[config.mk]
export PLATFORM = asap7
export DESIGN_NAME = lcd_bus_arbiter
export DESIGN_NICKNAME = d
export VERILOG_FILES = /design/src/rtl/lcd_bus_arbiter.sv
export SDC_FILE = /design/constraint.sdc
export NUM_CORES = 1
export LEC_CHECK = 0
export ABC_CLOCK_PERIOD_IN_PS = 250
export BUFFER_PORTS_ARGS = -buffer_cell BUFx2_ASAP7_75t_R
export CORE_MARGIN = 3
export CORE_UTILIZATION = 45
export CORNER = BC
export DETAILED_ROUTE_END_ITERATION = 8
export GPL_TIMING_DRIVEN = 0
export PLACE_DENSITY = 0.72
export RECOVER_POWER = 100
export SLEW_MARGIN = 5
export SYNTH_ARGS = -nofsm -noshare
export SYNTH_HDL_FRONTEND = slang
export SYNTH_SLANG_ARGS = --single-unit
[constraint.sdc]
# times in ps, capacitances in fF
create_clock -name clk2 -period 250 [get_ports clk2]
set_input_delay 75 -clock clk2 [delete_from_list [all_inputs] [get_ports clk2]]
set_output_delay 75 -clock clk2 [all_outputs]
set_load 5 [all_outputs]
[src/rtl/lcd_bus_arbiter.sv]
// HD44780 LCD port arbiter: per-string locking among NREQ writers plus LCD write timing.
// Round-robin by default; define LCD_ARB_FIXED_PRIO_EN for fixed priority (lowest index wins).
module lcd_bus_arbiter #(
    parameter int NREQ    = 2,
    parameter int T_SETUP = 2,
    parameter int T_EPW   = 12,
    parameter int T_HOLD  = 2,
    parameter int T_EXEC  = 1000,
    parameter int T_CLEAR = 41000
) (
    input  logic              clk2,
    input  logic              rst,
    input  logic [NREQ-1:0]   req,
    input  logic [8*NREQ-1:0] req_data,
    input  logic [NREQ-1:0]   req_rs,
    input  logic [NREQ-1:0]   req_last,
    output logic [NREQ-1:0]   ack,
    output logic [NREQ-1:0]   grant,
    output logic              busy,
    output logic [7:0]        lcd_db,
    output logic              lcd_rs,
    output logic              lcd_rw,
    output logic              lcd_e
);
    localparam int IW = (NREQ > 1) ? $clog2(NREQ) : 1;

    typedef enum logic [2:0] {IDLE, SETUP, EPULSE, HOLD, WAIT} state_t;

    state_t          state_q;
    logic [15:0]     cnt_q;
    logic [NREQ-1:0] ack_q;
    logic [NREQ-1:0] grant_q;
    logic [7:0]      db_q;
    logic            rs_q;
    logic            e_q;
    logic            last_q;
`ifndef LCD_ARB_FIXED_PRIO_EN
    logic [IW-1:0]   rr_ptr_q;
    logic [IW-1:0]   rr_ptr_d;
    logic [IW-1:0]   scan_idx;
`endif

    logic [NREQ-1:0] cand;
    logic [NREQ-1:0] win_oh;
    logic [IW-1:0]   win_idx;
    logic            win_vld;
    logic            is_clear;

    // NOTE: every signal of this block gets a default first so no latch is inferred.
    always_comb begin
        // A locked owner that still requests is the only candidate; otherwise the lock lapses.
        cand    = ((req & grant_q) != '0) ? (req & grant_q) : req;
        win_vld = 1'b0;
        win_idx = '0;
`ifdef LCD_ARB_FIXED_PRIO_EN
        for (int k = NREQ - 1; k >= 0; k--) begin
            if (cand[k]) begin
                win_vld = 1'b1;
                win_idx = IW'(k);
            end
        end
`else
        scan_idx = '0;
        // Walk downward so the candidate nearest rr_ptr_q is assigned last and wins.
        for (int k = NREQ - 1; k >= 0; k--) begin
            scan_idx = IW'((int'(rr_ptr_q) + k) % NREQ);
            if (cand[scan_idx]) begin
                win_vld = 1'b1;
                win_idx = scan_idx;
            end
        end
        rr_ptr_d = (win_idx == IW'(NREQ - 1)) ? '0 : win_idx + 1'b1;
`endif
        win_oh   = NREQ'(1) << win_idx;
        is_clear = !rs_q && (db_q == 8'h01 || db_q == 8'h02 || db_q == 8'h03);
    end

    // NOTE: all state and registered outputs update with non-blocking assignments only.
    always_ff @(posedge clk2) begin
        if (rst) begin
            state_q  <= IDLE;
            cnt_q    <= '0;
            ack_q    <= '0;
            grant_q  <= '0;
            db_q     <= '0;
            rs_q     <= 1'b0;
            e_q      <= 1'b0;
            last_q   <= 1'b0;
`ifndef LCD_ARB_FIXED_PRIO_EN
            rr_ptr_q <= '0;
`endif
        end else begin
            ack_q <= '0;
            if (state_q != IDLE) cnt_q <= cnt_q - 16'd1;
            case (state_q)
                IDLE: begin
                    if (win_vld) begin
                        ack_q    <= win_oh;
                        grant_q  <= win_oh;
                        db_q     <= req_data[{win_idx, 3'b000} +: 8];
                        rs_q     <= req_rs[win_idx];
                        last_q   <= req_last[win_idx];
                        cnt_q    <= 16'(T_SETUP);
                        state_q  <= SETUP;
`ifndef LCD_ARB_FIXED_PRIO_EN
                        rr_ptr_q <= rr_ptr_d;
`endif
                    end else begin
                        grant_q <= '0;
                    end
                end
                SETUP: if (cnt_q == 16'd1) begin
                    state_q <= EPULSE;
                    cnt_q   <= 16'(T_EPW);
                    e_q     <= 1'b1;
                end
                EPULSE: if (cnt_q == 16'd1) begin
                    state_q <= HOLD;
                    cnt_q   <= 16'(T_HOLD);
                    e_q     <= 1'b0;
                end
                HOLD: if (cnt_q == 16'd1) begin
                    state_q <= WAIT;
                    cnt_q   <= is_clear ? 16'(T_CLEAR) : 16'(T_EXEC);
                end
                WAIT: if (cnt_q == 16'd1) begin
                    state_q <= IDLE;
                    if (last_q) grant_q <= '0;
                end
                default: state_q <= IDLE;
            endcase
        end
    end

    assign ack    = ack_q;
    assign grant  = grant_q;
    assign busy   = (state_q != IDLE);
    assign lcd_db = db_q;
    assign lcd_rs = rs_q;
    assign lcd_rw = 1'b0;
    assign lcd_e  = e_q;

endmodule

==> summary.md, run 1 <==
| Metric | Value |
|---|---|
| Status | `completed` |
| Detailed Routing Iterations Pass 1 | `4` |
| Leak | `22.04 nW` |
| Area of the multi-input gates | `15.75 um^2` |
| Register area | `10.21 um^2` |
| Final WL | `631 um` |
| Worst path arrival time | `160 ps` |
| Util after Layout | `57.12%` |
| Setup TNS | `0 ps` |
| Pins Over Slew Limit | `0` |
| Relative slew margins | `86.20%` |
| Synthesized cell area | `28.69 um^2` |
| Vias | `2,175` |
| M2 Wirelength | `238 um` |
| Syn Inst Count | `223` |
| Vias in the first global route | `1,964` |
| Worst hold-check path type | `flip-flop to flip-flop` |
| Worst clock skew | `3.784 ps` |
| Final Cycle Share | `94.09%` |
| GRT Overall Usage | `3.817%` |
| CTS Buffer Depth | `2` |
| Post-CTS setup buffer count | `0` |
| RSZ-0062 raised after global routing | `false` |
| Final ANT Viol Nets | `0` |
| Bufs and invs on worst path | `3` |
| Via/cell ratio | `6.713` |
| Top routing layer in use | `M5` |
| Syn avg cell area | `0.1287 um^2` |
| Starting density of the core | `47.81%` |
| Main synth FF type | `DFFHQNx1` |
| Setup crit start kind | `flip-flop` |
| Largest net degree at the start of global routing | `13` |
| Die ar. | `195.6 um^2` |
| Cell Chain, Critical Path | `BUFx2, NAND3x2, BUFx6f, BUFx2` |
| Share of layout cells above drive strength 1 | `50.37%` |
| CTS root buffer | `BUFx2` |
| CTS Buf Count | `5` |
| Die X | `13.99 um` |
| PD cells | `23,630 nW/um^2` |
| Hpwl dp | `488.6 um` |
| Fin nets | `291` |
| VDD IR max | `5.142 mV` |
| CTS tree | `built` |
| DR WL M3 | `286 um` |
| Kind of end point of the critical path | `output port` |
| Worst Path Max Fanout | `10` |
| Gr ovfl total | `0` |
| Number of H-tree levels | `2` |
| Fmax | `4251 MHz` |
| I/O Pins | `40` |
| Drc violations | `0` |
| Slowest Stage Delay on Critical Path | `37 ps` |
| Sink Count | `35` |
| PostCTS Resize Cnt | `0` |
| Final min period | `235.2 ps` |
| Final cell count without fillers | `324` |
| Hold Fails Final Rpt | `0` |
| Number of fill cells | `341` |
| Post-synth ARST share | `0%` |
| First-pass GRT wire length | `958 um` |
| Worst path required time | `175 ps` |
| Gp weighted congestion | `0.5277` |
| # hold bufs at CTS | `0` |
| Routed len/inst | `1.948 um` |
| Post-synth net total | `247` |
| Most frequent CP cell | `BUFx2` |
| WS Path Type | `flip-flop to output port` |
| Worst path slowest cell | `DFFHQNx1` |
| Inst Count DP | `316` |
| FP Rows | `28` |
| Crit-path leading delay family | `buffers and inverters` |
| Worst skew pair latency | `40 ps` |
| Slew @ Worst Pin | `44.15 ps` |
| FF+latch count, synth | `35` |
| Final setup violation count | `0` |
| DRT iter0 DRCs | `43` |
| Area growth, synth to finish | `19.46%` |
| Die Ht | `13.99 um` |
| Sequential area share after synthesis | `35.57%` |
| WL M4 | `59 um` |
| Count of cell types in the netlist | `31` |
| MaxCap Viol Count | `0` |
| Ant diodes | `0` |
| Core Area | `60.01 um^2` |
| Yosys warns | `1` |
| I/O Buffers | `37` |
| Clk pin slew, worst setup/hold paths | `27 ps` |
==> layout by cell type, fill, tap and decap left out, drive strengths merged <==
| cell type | count |
|---|---|
| OR4 | 2 |
| NOR2 | 4 |
| XNOR2 | 12 |
| AND3 | 15 |
| OR2 | 2 |
| NAND3 | 1 |
| OR5 | 1 |
| AOI221 | 1 |
| DFFHQN | 35 |
| OAI21 | 3 |
| AND5 | 4 |
| AND2 | 11 |
| BUF | 62 |
| AO21 | 17 |
| AOI21 | 4 |
| OA21 | 27 |
| OAI22 | 1 |
| AOI211 | 1 |
| AND4 | 6 |
| TIELO | 1 |
| INV | 25 |
| MAJ | 1 |
| OA211 | 18 |
| OR3 | 5 |
| AO32 | 1 |
| XOR2 | 1 |
| NAND2 | 7 |
==> metal layers <==
metal	track usage (%)	vias to the layer above
M7	0	-
M6	0	0
M5	1.890	0
M4	1.880	51
M3	6.918	124
M2	8.017	1140
M1	-	860
==> final timing paths <==
kind,startpoint,to,slack (ps),cells after the start
max,state_q[0]$_SDFFE_PP0P_,busy,15,4
min,rr_ptr_q$_SDFFE_PP0P_,rr_ptr_q$_SDFFE_PP0P_,43,1
min reg2reg,rr_ptr_q$_SDFFE_PP0P_,rr_ptr_q$_SDFFE_PP0P_,43,1
max reg2reg,cnt_q[10]$_SDFF_PP0_,cnt_q[15]$_SDFF_PP0_,31,6
==> cell usage after synthesis (all sizes together), types with 2 or more instances <==
cell	instances	area share [%]
AND4	6	2.1
NOR2	4	1.2
AND3	15	4.6
AOI21	4	1.6
DFFHQN	35	36
XNOR2	12	6.7
OA21	27	9.6
OAI21	3	1.2
OR4	2	0.71
OR3	5	1.5
AND5	4	2.2
AO21	17	5.2
OA211	18	7.3
BUF	17	5.4
AND2	11	3.4
INV	25	3.8
NAND2	7	2.3
OR2	2	0.61
==> through the flow <==
| stage | setup slack, ps | power, mW | instance area, um^2 | hold WS (ps) |
|---|---|---|---|---|
| CTS | 22.75 | 0.8179 | 34.50 | 41.98 |
| floorplan | 49.28 | 0.5406 | 28.69 | 39.11 |
| global placement | 27.71 | 0.5815 | 33.02 | 40.66 |
| finish | 14.79 | 0.8099 | 34.28 | 42.55 |
| detailed placement | 27.13 | 0.5830 | 33.02 | 40.12 |
| global route | 9.552 | 0.8312 | 34.28 | 43.80 |
==> kinds of logic (layout without fill, tap and decap cells) <==
group                    count (synthesis)  after routing  share of synthesized area [%]
AO/OA/AOI/OAI                           73             73                          27.18
AND/OR/NAND/NOR                         58             58                          20.12
buffers and inverters                   42             87                          9.197
flip-flops                              35             35                          35.57
XOR/XNOR                                13             13                          7.317
adder cells (fa/ha/maj)                  1              1                         0.4573
other                                    1              1                         0.1524
==> worst register-to-register path, stage delays in order (launching register included) <==
cell	delay, ps
DFFHQNx1	56
AND5x1	36
AND3x1	29
NAND2x1	22
OA211x2	30
BUFx2	22
AO32x1	27
==> flip-flops by register name (all words and copies together), names as in the netlist <==
name and flops:
rr_ptr_q 1, state_q 3, last_q 1, lcd_rs 1, grant 2, ack 2
cnt_q 16, lcd_e 1, lcd_db 8
==> where the power goes <==
part / switching [mW] / total, mW / internal [mW]
clock network: 0.0810 / 0.241 / 0.160
registers: 0.0205 / 0.273 / 0.252
logic: 0.141 / 0.296 / 0.155
==> layout make-up <==
type                    instances  share of cell area, %
multi-input cells             145                  45.94
flip-flops and latches         35                  29.77
repair buffers                 37                  7.869
well taps                      56                  4.764
clock buffers                   8                  4.296
plain buffers                  17                  4.041
inverters                      25                  3.190
tie cells                       1                 0.1276
(Power assumes the default switching activity.)
==> inputs of run 2 (changes only) <==
- ABC_AREA: not set -> 1
- PLACE_DENSITY: 0.72 -> 0.71
==> summary.md, run 2 <==
| Metric | Value |
|---|---|
| Slowest Stage Delay on Critical Path | `41 ps (+4 ps)` |
| Design Power | `0.7414 mW (-8.5%)` |
| Kind of end point of the critical path | `output port` |
| Design Area, Final | `39.73 um^2 (+16%)` |
| Die ar. | `217.4 um^2 (+11%)` |
| RSZ-0062 raised after global routing | `false` |
| Post-synth top cells | `47 x INVx1, 35 x DFFHQNx1, 31 x NAND2x1` |
| Main combinational cell family by area after synthesis | `simple AND/OR/NAND/NOR gates` |
| Top-count cell post-synth | `INVx1` |
| Drc violations | `0 (unchanged)` |
| Vias in the first global route | `2,198 (+12%)` |
| Post-CTS setup buffer count | `0 (unchanged)` |
| WS Path Type | `flip-flop to output port` |
| Sequential area share after synthesis | `29.66% (-5.9 points)` |
| Detailed Routing Iterations Pass 1 | `2 (-2)` |
| CTS root buffer | `BUFx2` |
| Max reg flops | `16 (unchanged)` |
| Hold Fails Final Rpt | `0 (unchanged)` |
| Synthesized cell area | `34.41 um^2 (+20%)` |
| GRT Overall Usage | `3.786% (-0.030 points)` |
| Setup TNS | `0 ps (unchanged)` |
| Number of H-tree levels | `2 (unchanged)` |
| Top-area cell type share of the netlist area | `29.66% (-5.9 points)` |
| Worst path required time | `175 ps (about the same)` |
| DRT iter0 DRCs | `32 (-26%)` |
| Setup crit start kind | `flip-flop` |
| CTS Buf Count | `5 (unchanged)` |
| Worst skew pair latency | `40 ps (about the same)` |
| Xor/xnor share of the synthesized area | `5.127% (-2.2 points)` |
| Hpwl dp | `544.3 um (+11%)` |
| Core Area | `72.77 um^2 (+21%)` |
| PD cells | `18,660 nW/um^2 (-21%)` |
| Worst path arrival time | `156 ps (-5 ps)` |
| Leak | `24.58 nW (+12%)` |
| Routed len/inst | `1.677 um (-14%)` |
| Worst Path Max Fanout | `10 (unchanged)` |
| Final WL | `659 um (+4.4%)` |
| Complex-gate fraction of the synthesized area | `22.25% (-4.9 points)` |
| Status | `completed` |
| Final cell count without fillers | `393 (+21%)` |
| Vias | `2,251 (+3.5%)` |
| Adder-Cell Fraction of Synth Area | `0% (-0.46 points)` |
| Cell Chain, Critical Path | `BUFx6f, NAND3x2, BUFx2` |
| Worst clock skew | `3.942 ps (+0.1575 ps)` |
| Most frequent cells in the layout | `49 x BUFx2, 47 x INVx1, 35 x DFFHQNx1, 32 x NOR2x1, 31 x NAND2x1` |
| Syn avg cell area | `0.1203 um^2 (-6.5%)` |
| Area growth, synth to finish | `15.47%` |
| VDD IR max | `3.813 mV (-26%)` |
| Final ANT Viol Nets | `0 (unchanged)` |
| Die X | `14.74 um (+5.4%)` |
| Post-synth net total | `310 (+26%)` |
| Pins Over Slew Limit | `0 (unchanged)` |
| PostCTS Resize Cnt | `0 (unchanged)` |
| CTS tree | `built` |
| Bufs and invs on worst path | `2 (-1)` |
| Post-synthesis simple-gate area fraction | `34.07% (+14 points)` |
| First-pass GRT wire length | `1033 um (+7.8%)` |
| Via/cell ratio | `5.728 (-15%)` |
| Main synth FF type | `DFFHQNx1` |
| Fmax | `4336 MHz (+2.0%)` |
| Top cells by area, synth | `DFFHQNx1 30%, NAND2x1 7.9%, NOR2x1 7.6%` |
| Ant diodes | `0 (unchanged)` |
| FP Rows | `31 (+11%)` |
| Sink Count | `35 (unchanged)` |
| Die Ht | `14.74 um (+5.4%)` |
| Cell taking the most area after synthesis | `DFFHQNx1` |
| Final min period | `230.6 ps (-4.571 ps)` |
| Final Cycle Share | `92.26% (-1.8 points)` |
| Starting density of the core | `47.29% (-0.53 points)` |
| Post-synth ARST share | `0% (unchanged)` |
| CTS Buffer Depth | `2 (unchanged)` |
| Most common cell after layout, fill and taps aside | `BUFx2` |
| MaxCap Viol Count | `0 (unchanged)` |
| Inst Count DP | `385 (+22%)` |
| DP Area | `38.91 um^2 (+18%)` |
| Clk pin slew, worst setup/hold paths | `27 ps (about the same)` |
| Worst path slowest cell | `DFFHQNx1` |
| Gp weighted congestion | `0.5210 (-1.3%)` |
| I/O Pins | `40 (unchanged)` |
| Final setup violation count | `0 (unchanged)` |
| Largest net degree at the start of global routing | `13 (unchanged)` |
| Relative slew margins | `76.67% (-9.5 points)` |
| Count of cell types in the netlist | `24 (-23%)` |
| # hold bufs at CTS | `0 (unchanged)` |
| FF+latch count, synth | `35 (unchanged)` |
| Slew @ Worst Pin | `74.66 ps (+30.51 ps)` |
| Worst hold-check path type | `flip-flop to flip-flop` |
| Gr ovfl total | `0 (unchanged)` |
| Share of layout cells above drive strength 1 | `34.14% (-16 points)` |
| Crit-path leading delay family | `buffers and inverters` |
| Yosys warns | `1 (unchanged)` |
| Fin nets | `354 (+22%)` |
| Largest register by flop count | `cnt_q` |
| I/O Buffers | `37 (unchanged)` |
| Syn Inst Count | `286 (+28%)` |
-- run 2: per-stage QoR --
step	setup slack [ps]	hold slack (ps)	utilization (%)
3_5_place_dp	23.40	46.39	53.48
4_1_cts	15.20	46.40	54.78
3_3_place_gp	24.84	45.51	53.48
2_1_floorplan	46.16	44.19	-
5_1_grt	10.74	49.22	54.60
6_report	19.36	46.84	54.60
-- run 2: cells by family after synthesis --
family | count (synthesis)
compound gates | 72
xor+xnor | 11
buf+inv | 57
flops | 35
other cells | 1
simple gates | 110
-- run 2: final cells by class --
type | instances | area (um^2)
buffer | 10 | 0.9477
clock buffer | 6 | 0.8019
multi-input combinational | 193 | 21.02
clock inverter | 2 | 0.1458
inverter | 47 | 2.056
tie | 1 | 0.04374
fill | 418 | 33.04
sequential | 35 | 10.21
timing repair buffer | 37 | 2.697
tap | 62 | 1.808
-- run 2: path summary, 6_finish.rpt --
path | start | endpoint | slack, ps | cells past startpoint
worst max-delay path | state_q[0]$_SDFFE_PP0P_ | busy | 19 | 3
worst max register to register | cnt_q[2]$_SDFF_PP0_ | cnt_q[15]$_SDFF_PP0_ | 22 | 7
worst min-delay path | lcd_e$_SDFFE_PP0P_ | lcd_e$_SDFFE_PP0P_ | 47 | 2
worst min register to register | lcd_e$_SDFFE_PP0P_ | lcd_e$_SDFFE_PP0P_ | 47 | 2
-- run 2: power breakdown --
| part | leakage, nW | internal [mW] | total (mW) | switching [mW] |
|---|---|---|---|---|
| sequential | 5.68 | 0.244 | 0.262 | 0.0178 |
| clock | 0.772 | 0.0847 | 0.166 | 0.0815 |
| combinational | 18.1 | 0.129 | 0.314 | 0.185 |
| total | 24.6 | 0.457 | 0.741 | 0.284 |
-- run 2: worst register-to-register path: cells and delay by family, from the launching register on --
family           cells  stage delay (ps)
AND/OR/NAND/NOR      5              131
AO/OA/AOI/OAI        1                8
XOR/XNOR             1               27
flip-flops           1               49
-- run 2: layer usage --
layer	track usage (%)	vias to the layer above	wire (um)
M7	0	-	0
M6	0	0	0
M3	6.744	76	283
M2	6.986	1172	239
M1	-	983	-
M5	1.250	0	25
M4	3.764	20	110
==> inputs of run 3 (changes only) <==
- ABC_CLOCK_PERIOD_IN_PS: 250 -> 190
- PLACE_DENSITY: 0.71 -> 0.73
- clock period: 250 -> 190 ps (I/O delays scaled with it)
==> summary.md, run 3 (synthesized netlist as in run 2, its figures left out) <==
| Metric | Value |
|---|---|
| Worst slack at placement | `-21.59 ps (-44.98 ps)` |
| Final setup violation count | `0 (unchanged)` |
| Worst path slowest cell | `DFFHQNx1` |
| Status | `completed` |
| DRT iter0 DRCs | `36 (+13%)` |
| Most frequent cells in the layout | `48 x BUFx2, 46 x INVx1, 30 x DFFHQNx1, 28 x NOR2x1, 27 x BUFx3` |
| Die X | `14.74 um (unchanged)` |
| GR peak layer | `M3` |
| Ant diodes | `0 (unchanged)` |
| GR Util M2 | `7.389% (+0.40 points)` |
| Fmax | `5285 MHz` |
| Die ar. | `217.4 um^2 (unchanged)` |
| Slowest Stage Delay on Critical Path | `41 ps (about the same)` |
| VDD IR max | `5.430 mV (+42%)` |
| Gp weighted congestion | `0.5232 (+0.42%)` |
| Design Power | `1.059 mW (+43%)` |
| First-pass GRT wire length | `1126 um (+9.0%)` |
| Bufs and invs on worst path | `2 (unchanged)` |
| Drc violations | `0 (unchanged)` |
| Clk pin slew, worst setup/hold paths | `29 ps (+2 ps)` |
| M2 Wirelength | `249 um (+4.2%)` |
| Largest net degree at the start of global routing | `13 (unchanged)` |
| Gr ovfl total | `0 (unchanged)` |
| WS Path Type | `flip-flop to output port` |
| WL M4 | `101 um (-8.2%)` |
| Setup TNS | `0 ps (unchanged)` |
| Area of the multi-input gates | `22.12 um^2 (+5.2%)` |
| GRT Overall Usage | `4.132% (+0.35 points)` |
| Register area | `10.28 um^2 (+0.71%)` |
| Sink Count | `35 (unchanged)` |
| PD cells | `24,150 nW/um^2 (+29%)` |
| Pins Over Slew Limit | `0 (unchanged)` |
| DR WL M3 | `335 um (+18%)` |
| CTS tree | `built` |
| Hold Fails Final Rpt | `0 (unchanged)` |
| Core Area | `72.77 um^2 (unchanged)` |
| I/O Pins | `40 (unchanged)` |
| Worst hold-check path type | `input port to flip-flop` |
| # hold bufs at CTS | `0 (unchanged)` |
| Most frequent CP cell | `BUFx6f` |
| RSZ-0062 raised after global routing | `true` |
| Via/cell ratio | `5.745 (+0.31%)` |
| Crit-path leading delay family | `flip-flops` |
| Max reg flops | `16 (unchanged)` |
| Cell Chain, Critical Path | `BUFx6f, NAND3x2, BUFx6f` |
| Final ANT Viol Nets | `0 (unchanged)` |
| Post-route setup slack | `0.7796 ps (-18.58 ps)` |
| CTS root buffer | `BUFx2` |
| Largest register by flop count | `cnt_q` |
| Starting density of the core | `47.29% (unchanged)` |
| GR Util M3 | `7.939% (+1.2 points)` |
| Share of layout cells above drive strength 1 | `45.30% (+11 points)` |
| Worst skew pair latency | `41 ps (about the same)` |
| Routed len/inst | `1.689 um (+0.71%)` |
| Worst Path Max Fanout | `3 (-7)` |
| Most common cell after layout, fill and taps aside | `BUFx2` |
| Worst clock skew | `4.446 ps (+0.5038 ps)` |
| Worst path arrival time | `132 ps (-23 ps)` |
| Detailed Routing Iterations Pass 1 | `4 (+2)` |
| I/O Buffers | `37 (unchanged)` |
| Final WL | `716 um (+8.6%)` |
| Setup crit start kind | `flip-flop` |
| Die Ht | `14.74 um (unchanged)` |
| CTS Buf Count | `5 (unchanged)` |
| Vias in the first global route | `2,347 (+6.8%)` |
| Final min period | `189.2 ps` |
| Number of fill cells | `391 (-6.5%)` |
| Fin nets | `385 (+8.8%)` |
| FP Rows | `31 (unchanged)` |
| MaxCap Viol Count | `0 (unchanged)` |
| Area growth, synth to finish | `27.46%` |
| Global Route M4 Usage | `3.544% (-0.22 points)` |
| Number of H-tree levels | `2 (unchanged)` |
| Hpwl dp | `549.5 um (+0.96%)` |
| Worst path required time | `133 ps (-42 ps)` |
| CTS Buffer Depth | `2 (unchanged)` |
| Relative slew margins | `80.00% (+3.3 points)` |
| Slew @ Worst Pin | `64.00 ps (-10.66 ps)` |
| Final Cycle Share | `99.59%` |
| Kind of end point of the critical path | `output port` |
| Vias | `2,436 (+8.2%)` |
| Leak | `29.43 nW (+20%)` |
[run 3: where the power goes]
part           leakage, nW  switching, mW  internal [mW]
clock                0.843          0.108          0.123
sequential            5.90         0.0237          0.322
combinational         22.7          0.269          0.214
total                 29.4          0.401          0.658
[run 3: final timing paths]
check | cells after the start | slack (ps) | endpoint | startpoint
worst max-delay path | 3 | 0.8 | busy | state_q[0]$_SDFFE_PP0P_
worst max register to register | 7 | 2 | cnt_q[10]$_SDFF_PP0_ | cnt_q[5]$_SDFF_PP0_
worst min register to register | 2 | 47 | lcd_e$_SDFFE_PP0P_ | lcd_e$_SDFFE_PP0P_
worst min-delay path | 2 | 28 | state_q[1]$_SDFFE_PP0P_ | rst
[run 3: layout make-up]
cell class / instances / area share, %
plain buffers: 10 / 2.194
clock buffers: 7 / 2.094
clock inverters: 1 / 0.2327
inverters: 47 / 4.721
multi-input cells: 194 / 50.43
flip-flops and latches: 35 / 23.44
well taps: 62 / 4.122
tie cells: 1 / 0.09973
repair buffers: 67 / 12.67
[run 3: timing repair]
| action | in CTS | in global routing |
|---|---|---|
| setup buffers | 17 | 13 |
| pin swaps | 17 | 17 |
| hold endpoints to repair | 0 | 0 |
| gates cloned | 1 | 0 |
| gates resized for setup | 13 | 10 |
| endpoints found under the setup margin | 22 | 20 |
[run 3: stage by stage]
stage	std cells	utilization, %	hold WS [ps]	cell area (um^2)
global placement	385	53.56	45.48	38.97
floorplan	286	-	44.19	34.47
CTS	411	58.04	26.74	42.24
global route	424	60.27	25.07	43.86
finish	424	60.27	27.69	43.86
detailed placement	385	53.56	45.77	38.97
[run 3: routing by layer]
layer / vias to the layer above / part of all wire (%)
M7: - / 0
M6: 0 / 0
M5: 0 / 4.1
M4: 23 / 14
M3: 81 / 47
M2: 1287 / 35
M1: 1045 / -
